**src/rtl/sd_pkg.sv**
```systemverilog
// Constants shared by the SPI-mode SD command serializer and the response receiver:
// FSM encoding, response lengths and R1 bit positions.
package sd_pkg;

    typedef enum logic [1:0] {
        S_IDLE       = 2'd0,
        S_WAIT_START = 2'd1,
        S_SHIFT      = 2'd2,
        S_DONE       = 2'd3
    } sd_state_e;

    localparam int R1_BITS = 8;
    localparam int R7_BITS = 40;

    localparam int R1_IDLE          = 0;
    localparam int R1_ERASE_RESET   = 1;
    localparam int R1_ILLEGAL_CMD   = 2;
    localparam int R1_CRC_ERR       = 3;
    localparam int R1_ERASE_SEQ_ERR = 4;
    localparam int R1_ADDR_ERR      = 5;
    localparam int R1_PARAM_ERR     = 6;

    // Bit 7 is the start bit and bit 0 only reports the idle state; neither is an error.
    localparam logic [7:0] R1_ERR_MASK = 8'((1 << R1_ERASE_RESET) | (1 << R1_ILLEGAL_CMD) |
                                            (1 << R1_CRC_ERR) | (1 << R1_ERASE_SEQ_ERR) |
                                            (1 << R1_ADDR_ERR) | (1 << R1_PARAM_ERR));

    function automatic logic r1_is_error(input logic [7:0] r1_val);
        return (r1_val & R1_ERR_MASK) != 8'h00;
    endfunction

endpackage

```
**src/rtl/sd_shift_in.sv**
```systemverilog
// MSB-first serial-in shift register with synchronous clear and enable.
// Exposes the next-state value so the caller can capture a word on the edge that completes it.
module sd_shift_in #(
    parameter int W = 40
) (
    input  logic         clk,
    input  logic         rst,
    input  logic         clr_i,
    input  logic         en_i,
    input  logic         din_i,
    output logic [W-1:0] shift_d_o
);

    logic [W-1:0] shift_q;
    logic [W-1:0] shift_d;

    always_comb begin
        shift_d = shift_q;
        if (clr_i) begin
            shift_d = '0;
        end else if (en_i) begin
            shift_d = {shift_q[W-2:0], din_i};
        end
    end

    always_ff @(posedge clk or posedge rst) begin
        if (rst) begin
            shift_q <= '0;
        end else begin
            shift_q <= shift_d;
        end
    end

    assign shift_d_o = shift_d;

endmodule

```
**src/rtl/sd_resp_rx.sv**
```systemverilog
// SPI-mode SD response receiver: waits for the R1 start bit on DO, shifts in R1 or R3/R7.
//  state        | meaning
//  S_IDLE       | waiting for an arm (isStart high)
//  S_WAIT_START | sampling DO for the first 0, counting the NCR window
//  S_SHIFT      | shifting response bits in, MSB first
//  S_DONE       | result valid; wait for isStart to drop
module sd_resp_rx
    import sd_pkg::*;
#(
    parameter int NCR_MAX   = 64,
    parameter int LONG_BITS = R7_BITS
) (
    input  logic        clk,
    input  logic        rst,
    input  logic        isStart,
    input  logic        isLong,
    input  logic        DO,
    output logic        isBusy,
    output logic        isFinish,
    output logic        isTimeout,
    output logic [7:0]  r1,
    output logic [31:0] payload,
    output logic        isError
);

    localparam logic [7:0] NCR_LIMIT  = 8'(NCR_MAX);
    localparam logic [5:0] LONG_LIMIT = 6'(LONG_BITS);
    localparam logic [5:0] R1_LIMIT   = 6'(R1_BITS);

    sd_state_e             state_q, state_d;
    logic                  long_q, long_d;
    logic [7:0]            wait_q, wait_d, wait_inc;
    logic [5:0]            bit_q, bit_d, bit_inc, bit_target;
    logic                  timeout_q, timeout_d;
    logic [7:0]            r1_q, r1_d;
    logic [31:0]           payload_q, payload_d;
    logic                  error_q, error_d;
    logic                  sh_clr, sh_en;
    logic [LONG_BITS-1:0]  sh_nxt;

    sd_shift_in #(.W(LONG_BITS)) u_shift (
        .clk       (clk),
        .rst       (rst),
        .clr_i     (sh_clr),
        .en_i      (sh_en),
        .din_i     (DO),
        .shift_d_o (sh_nxt)
    );

    assign wait_inc   = (wait_q == 8'hFF) ? wait_q : wait_q + 8'd1;
    assign bit_inc    = bit_q + 6'd1;
    assign bit_target = long_q ? LONG_LIMIT : R1_LIMIT;

    always_comb begin
        state_d   = state_q;
        long_d    = long_q;
        wait_d    = wait_q;
        bit_d     = bit_q;
        timeout_d = timeout_q;
        r1_d      = r1_q;
        payload_d = payload_q;
        error_d   = error_q;
        sh_clr    = 1'b0;
        sh_en     = 1'b0;

        case (state_q)
            S_IDLE: begin
                if (isStart) begin
                    long_d    = isLong;
                    wait_d    = 8'd0;
                    bit_d     = 6'd0;
                    sh_clr    = 1'b1;
                    timeout_d = 1'b0;
                    state_d   = S_WAIT_START;
                end
            end
            S_WAIT_START: begin
                // A start bit on the same edge the window expires still counts as a start.
                if (!DO) begin
                    sh_en   = 1'b1;
                    bit_d   = 6'd1;
                    state_d = S_SHIFT;
                end else begin
                    wait_d = wait_inc;
                    if (wait_inc == NCR_LIMIT) begin
                        timeout_d = 1'b1;
                        r1_d      = 8'hFF;
                        payload_d = 32'h0;
                        error_d   = r1_is_error(8'hFF);
                        state_d   = S_DONE;
                    end
                end
            end
            S_SHIFT: begin
                sh_en = 1'b1;
                bit_d = bit_inc;
                if (bit_inc == bit_target) begin
                    r1_d      = long_q ? sh_nxt[LONG_BITS-1 -: 8] : sh_nxt[7:0];
                    payload_d = long_q ? sh_nxt[31:0] : 32'h0;
                    error_d   = r1_is_error(r1_d);
                    state_d   = S_DONE;
                end
            end
            S_DONE: begin
                if (!isStart) begin
                    state_d = S_IDLE;
                end
            end
        endcase
    end

    always_ff @(posedge clk or posedge rst) begin
        if (rst) begin
            state_q   <= S_IDLE;
            long_q    <= 1'b0;
            wait_q    <= 8'd0;
            bit_q     <= 6'd0;
            timeout_q <= 1'b0;
            r1_q      <= 8'hFF;
            payload_q <= 32'h0;
            error_q   <= 1'b0;
        end else begin
            state_q   <= state_d;
            long_q    <= long_d;
            wait_q    <= wait_d;
            bit_q     <= bit_d;
            timeout_q <= timeout_d;
            r1_q      <= r1_d;
            payload_q <= payload_d;
            error_q   <= error_d;
        end
    end

    assign isBusy    = (state_q == S_WAIT_START) || (state_q == S_SHIFT);
    assign isFinish  = (state_q == S_DONE);
    assign isTimeout = timeout_q;
    assign r1        = r1_q;
    assign payload   = payload_q;
    assign isError   = error_q;

endmodule

```
**config.mk**
```make
export PLATFORM = ihp-sg13g2
export DESIGN_NAME = sd_resp_rx
export DESIGN_NICKNAME = d
export VERILOG_FILES = /design/src/rtl/sd_pkg.sv /design/src/rtl/sd_shift_in.sv /design/src/rtl/sd_resp_rx.sv
export SDC_FILE = /design/constraint.sdc
export NUM_CORES = 1
export LEC_CHECK = 0
export ABC_AREA = 1
export BUFFER_PORTS_ARGS = -buffer_cell sg13g2_buf_2
export CORE_MARGIN = 25
export CORE_UTILIZATION = 50
export DETAILED_ROUTE_END_ITERATION = 16
export PLACE_DENSITY = 0.71
export SYNTH_ARGS = -nofsm -noshare
export SYNTH_HDL_FRONTEND = slang
export SYNTH_HIERARCHICAL = 1
export SYNTH_SLANG_ARGS = --single-unit
```
**constraint.sdc**
```tcl
create_clock -name clk -period 1.5 [get_ports clk]
set_input_delay 0.075 -clock clk [delete_from_list [all_inputs] [get_ports clk]]
set_output_delay 0.075 -clock clk [all_outputs]
set_load 0.02 [all_outputs]
```
======== Yosys cells after proc, flatten, opt, wreduce, memory -nomap -nowiden ========
Index checks and enable logic that the tools add are counted.
storage, ports and cells
  memories kept ........................... 0
  bits in latches ......................... 0
  output and inout bits ................... 44
  memory bits (read-only) ................. 0
  bits in writable memories ............... 0
  register bits after elaboration ......... 99
  bits of input ports ..................... 5
operators by class
  bitwise operators ....................... 0
  shift-type cells ........................ 0
  reductions and logical operators ........ 12
  add/subtract/negate cells ............... 2
  multiply operators ...................... 0
  muxes and demuxes ....................... 36
  eq/ne operators ......................... 13
  order comparisons ....................... 0
  divide/modulo/power cells ............... 0
operators by type and width
  cell                   number
  $mux W32               4
  $mux W40               2
  $pmux W32 S2           1
  $mux W8                7
  $pmux W8 S2            2
  $mux W6                3
  $pmux W6 S3            1
  $ne A2 B2 Y1 const B   6
  $reduce_and A4 Y1      3
  $mux W2                5
  $add A8 B1 Y8 const B  1
  $eq A8 B7 Y1 const B   1
  $eq A8 B8 Y1 const B   1
  $pmux W2 S4            1
  $reduce_bool A8 Y1     1
  $mux W1                7
  $add A6 B1 Y6 const B  1
  $eq A6 B6 Y1           1
  $pmux W1 S2            3
  $reduce_and A3 Y1      2
  $eq A2 B2 Y1 const B   2
  $reduce_bool A2 Y1     2
  $ne A3 B3 Y1 const B   1
  $reduce_bool A3 Y1     1
  other kinds (4)        4

======== Longest topological paths before layout ========
Gate-level depths: netlist of the first run.
  depth in word-level cells ............... 8
  gate-level depth with buffers ........... 16
  gate-level depth less buffers ........... 13

======== By module ========
Netlist of the first run, hierarchy kept.
by module, submodules not included
  module       cells an instance  instances  area each (um^2)
  sd_resp_rx   390                1          5898.6
  sd_shift_in  257                1          4111.4

======== Worst setup path before layout of the first run ========
OpenSTA, ideal clock, no wires.
  path kind ............................... reg-to-reg
  from .................................... reg state_q[1]
  to ...................................... reg error_q, in the netlist isError
  cell stages (with the launch flop) ...... 17
  required time ........................... 1.382 ns
  path slack .............................. -0.064 ns
  arrival ................................. 1.446 ns
  period minus slack after synthesis ...... 1.564 ns
  cells stage by stage .................... dfrbpq_1 > inv_1 > nor2_2 > inv_2 > buf_1 > nand2_1 > buf_16 > buf_8 > nand2_1 > nand2_1 > nor2b_2 > inv_1 > o21ai_1 > nor4_1 > nand3b_1 > nand3_1 > nand2_2
on the way
  longest elaborated chain between the ends .. 8
ends and longest elaborated chain
  item                                          line               RTL
  start: declaration                            sd_resp_rx.sv:30   sd_state_e state_q, state_d;
  start signal: assignment                      sd_resp_rx.sv:123  state_q <= state_d;
  $eq A2 B2 Y1 or $eq A2 B1 Y1 (tied branches)  sd_resp_rx.sv:66   case (state_q)
  $pmux W1 S2 *                                 sd_resp_rx.sv:66
  named net sh_en                               sd_resp_rx.sv:38   logic sh_clr, sh_en;
  $mux W40 *                                    sd_shift_in.sv:21  end else if (en_i) begin
  $mux W40 *                                    sd_shift_in.sv:19  if (clr_i) begin
  named net sh_nxt[2]                           sd_resp_rx.sv:39   logic [LONG_BITS-1:0] sh_nxt;
  $mux W8 *                                     sd_resp_rx.sv:98   r1_d = long_q ? sh_nxt[LONG_BITS-1 -: 8] : sh_nxt[7:0];
  $reduce_bool A8 Y1 *                          sd_pkg.sv:29       return (r1_val & R1_ERR_MASK) != 8'h00;
  $mux W1 *                                     sd_resp_rx.sv:97   if (bit_inc == bit_target) begin
  $pmux W1 S2 *                                 sd_resp_rx.sv:66
  end signal: assignment                        sd_resp_rx.sv:130  error_q <= error_d;
  end: declaration                              sd_resp_rx.sv:37   logic error_q, error_d;
Mark *: on every way through the listed nets, which the timed path passes. The rest lies on a longest branch. The select of a mux whose other input is x is not followed.
A chain may end at the register's enable or synchronous reset.

======== Worst setup path after layout of the first run ========
  from .................................... reg state_q[0]
  to ...................................... reg error_q, in the netlist isError
The elaborated chain is that of the path after synthesis.

==> results.json, run 1 <==
{
  "fill_cells": 1059,
  "seq_area_sq_um": 4860,
  "yosysSeqAreaShare_pct": 48.5,
  "run_status": "finished, violations left",
  "finClkSkew_ns": 0.00588,
  "synth_top_cell_area_share_pct": 48.5,
  "syn_nets": 652,
  "synth_area_sq_um": 10000,
  "grt_max_degree": 17,
  "cts_buffers": 17,
  "wl_metal2_microns": 9520,
  "p_sw_mw": 3.86,
  "synthesis.instances": 647,
  "finalNetCount": 783,
  "clock_latency_ns": 0.30,
  "ctsHtreeMaxLevel": 4,
  "start_kind": "flop",
  "hpwl_microns": 13300,
  "crit_required_ns": 1.68,
  "path_class": "flop to flop",
  "area_growth_syn_to_layout_pct": 17.6,
  "multi_input_area_sq_um": 4130,
  "yosys_warnings": 4,
  "seq_power_share_pct": 42.0,
  "synth-xor-area-share_pct": 0.145,
  "setup_viol": 0,
  "first_global_vias": 4578,
  "max_freq_ghz": 0.698,
  "first_pass_iters": 4,
  "layout-drive-gt1-share_pct": 37.6,
  "yosysTopAreaCell": "dfrbpq_1",
  "cts_tree": "built",
  "cts.clk_slew.worst_paths_ns": 0.03,
  "nWellTaps": 0,
  "die_w_microns": 191,
  "worst_setup_path_end_kind": "flop",
  "drc": 0,
  "synth_cell_types": 23,
  "crit_path_max_fanout": 7,
  "clk_path_buf_depth": 2,
  "die_area_sq_um": 36700,
  "drv_fanout": 1,
  "rsz0062_at_grt": "true",
  "synthMuxAreaShare_pct": 0.181,
  "vias_per_cell": 5.59,
  "rows": 37,
  "cts.sinks": 99,
  "ys_seq_elements": 99,
  "whs_ns": 0.0510,
  "critical_path_arrival_ns": 1.61,
  "synth_area_leaders": "dfrbpq_1, nand2_2, nand2_1",
  "metal4_wirelength_microns": 583,
  "worst-slew-pin-transition_ns": 0.282,
  "fin_crit_sh_pct": 95.6,
  "internal_power_mw": 9.09,
  "hold_violations": 0,
  "failed_checks": "max-fanout violations",
  "synth_compound_area_share_pct": 3.26,
  "combPwrFrac_pct": 39.2,
  "synth_comb_area_leader": "simple AND/OR/NAND/NOR gates",
  "grt_use_total_pct": 6.72,
  "powerDensity_nw_per_um2": 1100,
  "final_max_slew_viol_count": 0,
  "antenna_found_initial": 0,
  "ant_nets": 0,
  "p_sw_share_pct": 29.8,
  "synthSimpleGateAreaFrac_pct": 37.3,
  "p_total_mw": 13.0,
  "place.gp.congestion": 0.500,
  "vias": 4408,
  "relSlewSlack_pct": 88.7,
  "syn_area_per_cell_sq_um": 15.5,
  "wire_per_inst_microns": 22.5,
  "ios": 49,
  "grt_pass1_wl_microns": 28400,
  "drtIter0Drc": 246,
  "min_period_ns": 1.43,
  "drv_cap": 0,
  "fp.dieH_microns": 191,
  "drt_wl_total_microns": 17700,
  "cts-root-buf": "buf_8",
  "diodes": 0,
  "hold_class": "input pin to flop",
  "ir_worst_vdd_mv": 37.1,
  "portBuffers": 48,
  "overflow": 0,
  "coreArea_sq_um": 19700,
  "p_leak_nw": 577,
  "wl_metal3_microns": 7580,
  "initial_core_util_pct": 50.9,
  "clockPowerShare_pct": 18.8
}
-- final timing paths --
path / from / end / slack, ns / depth (start not counted)
max: state_q[0] / isError / 0.07 / 15
min: DO / u_shift/shift_q[0] / 0.05 / 5
max reg2reg: state_q[0] / isError / 0.07 / 15
min reg2reg: payload[22] / payload[22] / 0.29 / 2
max in group asynchronous: rst / u_shift/shift_q[37] / 0.96 / 4
min in group asynchronous: rst / u_shift/shift_q[22] / 0.07 / 2
-- routing by layer --
metal / GRT usage, % / share of wire [%] / vias to the layer above
Metal1: - / - / 2322
Metal2: 17.0 / 54 / 1974
Metal3: 10.6 / 43 / 109
Metal4: 0 / 3.3 / 3
Metal5: 0 / 0.32 / -
-- registers in the layout, indices dropped and copies added (netlist names) --
register         count
payload             32
state_q              2
wait_q               8
r1                   8
long_q               1
bit_q                6
isError              1
isTimeout            1
u_shift/shift_q     40
-- area by class of cell --
type	count	share of cell area (%)
inverter	82	4.16
multi-input combinational	433	35.1
timing repair buffer	145	12.5
clock inverter	13	0.601
clock buffer	17	6.37
sequential	99	41.3
-- through the flow --
step                utilization (%)  instances  cell area, sq um  setup TNS (ns)  setup slack [ns]
CTS                            58.5        776             11500               0           0.00581
global route                   59.8        789             11800          -0.145           -0.0446
finish                         59.8        789             11800               0            0.0663
detailed placement             54.1        745             10600           -1.47           -0.0937
global placement               54.1        744             10600               0            0.0741
floorplan                         -        647             10000               0            0.0124
-- layout by cell type (no fill, tap or decap), drive strengths merged --
cell         count
dlygate4sd3      1
nand3b           1
nand2b           2
dfrbpq          99
nand3           54
buf            161
o21ai           25
nor3             2
inv             95
nor2            26
nor2b           64
nor4             2
xor2             1
mux2             1
a21oi           11
nand2          244
-- worst max-delay path, stage by stage, from the launching register on --
cell      delay, ns
dfrbpq_2       0.19
inv_2          0.04
nor2_2         0.04
nand2_2        0.04
nand2_2        0.09
buf_8          0.11
inv_16         0.03
buf_8          0.07
nand2_2        0.04
nor2b_2        0.08
inv_2          0.03
o21ai_1        0.11
nor4_2         0.18
nand3b_1       0.12
nand3_1        0.08
nand2_2        0.04
-- cells in the mapped netlist (all sizes together) --
library cell    n
a21oi          11
buf            33
dfrbpq         99
inv            82
mux2            1
nand2         244
nand2b          2
nand3          54
nand3b          1
nor2           26
nor2b          64
nor3            2
nor4            2
o21ai          25
xor2            1
-- kinds of logic (layout without fill, tap and decap cells) --
| group | Yosys count | count (layout) |
|---|---|---|
| AOI/OAI and AO/OA | 36 | 36 |
| DFF | 99 | 99 |
| and+or+nand+nor | 395 | 395 |
| buffers and inverters | 115 | 257 |
| muxes | 1 | 1 |
| xor gates and xnor gates | 1 | 1 |
-- repair_timing --
action | 4_1_cts | 5_1_grt
hold buffers | 1 | 0
gates resized for setup | 4 | 39
setup endpoints to repair | 23 | 41
gates cloned | 0 | 0
setup buffers | 0 | 13
pin swaps | 0 | 14
endpoints found under the hold margin | 1 | 0
-- power by group through the flow --
stage	Clock, mW	Sequential [mW]	Combinational, mW
after CTS	2.48	5.43	4.81
final	2.44	5.44	5.08
after detailed placement	0	5.47	4.74
after global routing	2.58	5.50	5.59
after global placement	0	5.44	4.60
after floorplan	0	5.54	3.77
No activity file was read; power rests on OpenSTA's default activity.
==> run 2, diff against run 1 <==
- CORE_UTILIZATION: 50 -> 40
- PLACE_DENSITY: 0.71 -> 0.58
==> run 2 against run 1 <==
Compared with the run above: the run still ends with max-fanout violations unresolved; sequential cell count unchanged; register-to-register slack is essentially flat; total power fell by 1.1%; sequential share of layout area grew 0.25 points; worst hold slack lost 0.013 ns; critical endpoint unchanged; combinational power down 3%; critical path depth grew 1; core utilization is 12 points lower.
==> results.json, run 2 (same netlist as run 1, synthesis figures left out) <==
{
  "portBuffers": 48,
  "setup-tns-final_ns": 0,
  "cts_tree": "built",
  "final_area_sq_um": 11700,
  "crit_path_max_fanout": 8,
  "powerDensity_nw_per_um2": 1100,
  "grt_pass1_wl_microns": 28300,
  "antenna_found_initial": 0,
  "placed_area_sq_um": 10700,
  "first_global_vias": 4604,
  "diodes": 0,
  "clk_path_buf_depth": 2,
  "fin_ws_ns": 0.0517,
  "layout-drive-gt1-share_pct": 36.6,
  "fin_cells": 789,
  "fin_util_pct": 47.9,
  "ant_nets": 0,
  "slowest_delay_ns": 0.21,
  "start_kind": "flop",
  "place_ws_ns": -0.0228,
  "path_class": "flop to flop",
  "placed_cells_incl_taps": 747,
  "min_path_cells": 5,
  "final_common_cell": "nand2_2",
  "finClkSkew_ns": 0.00478,
  "initial_core_util_pct": 41.0,
  "die_area_sq_um": 43300,
  "cts.clk_slew.worst_paths_ns": 0.03,
  "rows": 41,
  "whs_ns": 0.0382,
  "cts_buffers": 17,
  "ff2ff_setup_slack_ns": 0.05,
  "drc": 0,
  "drtIter0Drc": 145,
  "drt_wl_total_microns": 17700,
  "die_w_microns": 208,
  "vias": 4232,
  "p_leak_nw": 864,
  "crit_top_cell": "nand2_2",
  "failed_checks": "max-fanout violations",
  "crit_start": "state_q[0]",
  "p_total_mw": 12.8,
  "clock_latency_ns": 0.30,
  "overflow": 0,
  "vias_per_cell": 5.36,
  "critPathSlowestCell": "dfrbpq_2",
  "first_pass_iters": 4,
  "worst-slew-pin-transition_ns": 0.298,
  "setup_viol": 0,
  "finalNetCount": 783,
  "worst_setup_path_end_kind": "flop",
  "area_growth_syn_to_layout_pct": 16.8,
  "largest_register_ffs": 40,
  "fp.dieH_microns": 208,
  "max_freq_ghz": 0.690,
  "ctsHtreeMaxLevel": 4,
  "hpwl_microns": 13500,
  "min_period_ns": 1.45,
  "hold_violations": 0,
  "final_cell_mix": "nand2_2, nand2_1, dfrbpq_1",
  "fin_crit_sh_pct": 96.6,
  "hold_start": "DO",
  "ios": 49,
  "hold_class": "input pin to flop",
  "nWellTaps": 0,
  "relSlewSlack_pct": 88.1,
  "critical_path_arrival_ns": 1.64,
  "ir_worst_vdd_mv": 43.4,
  "reg2reg_depth": 16,
  "place.gp.congestion": 0.490,
  "critical_path.cell_chain": "inv_4 -> nor2_2 -> nand2_2 -> nand2_2 -> buf_8 -> inv_16 -> buf_16 -> nand2_2 -> nor2b_2 -> inv_2 -> o21ai_1 -> buf_2 -> nor4_2 -> nand3b_1 -> nand3_1 -> nand2_2",
  "wire_per_inst_microns": 22.4,
  "final_max_slew_viol_count": 0,
  "grt_max_degree": 17,
  "coreArea_sq_um": 24400,
  "cts-root-buf": "buf_8",
  "cts.sinks": 99,
  "top_register": "u_shift/shift_q",
  "drv_cap": 0,
  "r2r_start": "state_q[0]",
  "whs_endpoint": "u_shift/shift_q[0]",
  "reg2reg_to": "isError",
  "run_status": "finished, violations left",
  "drv_fanout": 1,
  "grt_use_total_pct": 5.68,
  "crit_required_ns": 1.69
}
[run 2: cell types whose count changed in the layout (fill, tap and decap cells not counted)]
cell	before	now
inv_2	8	4
buf_1	57	61
buf_16	16	17
buf_8	13	9
buf_4	15	7
inv_4	0	2
buf_2	60	67
nand2_2	132	131
inv_1	86	88
dfrbpq_2	4	3
nand2_1	112	113
dfrbpq_1	95	96
[run 2: power by group]
part | switching (mW) | internal, mW
Sequential | 0.333 | 5.12
Clock | 0.824 | 1.62
Combinational | 2.63 | 2.28
Total | 3.79 | 9.02
[run 2: critical path, delay by kind of cell, from the launching register on]
kind / cells / cell delay (ns)
AOI/OAI and AO/OA: 1 / 0.05
buffers and inverters: 6 / 0.39
and+or+nand+nor: 9 / 0.69
DFF: 1 / 0.21
[run 2: area by class of cell]
class                   instances  area (sq um)
repair buffers                145          1400
fillers                      1486         12700
flip-flops and latches         99          4860
multi-input cells             433          4120
inverters                      82           494
clock inverters                13          70.8
clock buffers                  17           749
[run 2: repair_timing]
action                                  CTS  global route
endpoints found under the setup margin    2            39
setup buffers                             0            11
pin swaps                                 0             8
resized for setup                         2            23
hold endpoints to repair                  1             0
hold buffers                              1             0
[run 2: worst max path at each step]
stage / endpoint / slack [ns]
finish: isError / 0.05
detailed placement: r1[0] / -0.02
CTS: isError / 0.006
global route: isError / -0.04
global placement: r1[0] / 0.05
floorplan: isError / 0.01
[run 2: metal layers]
metal	share of wire (%)	track usage [%]	up-vias	wire length [microns]
Metal5	0	0	-	0
Metal4	0.52	0	0	91
Metal3	43	9.15	24	7580
Metal2	57	14.1	1893	9980
Metal1	-	-	2315	-
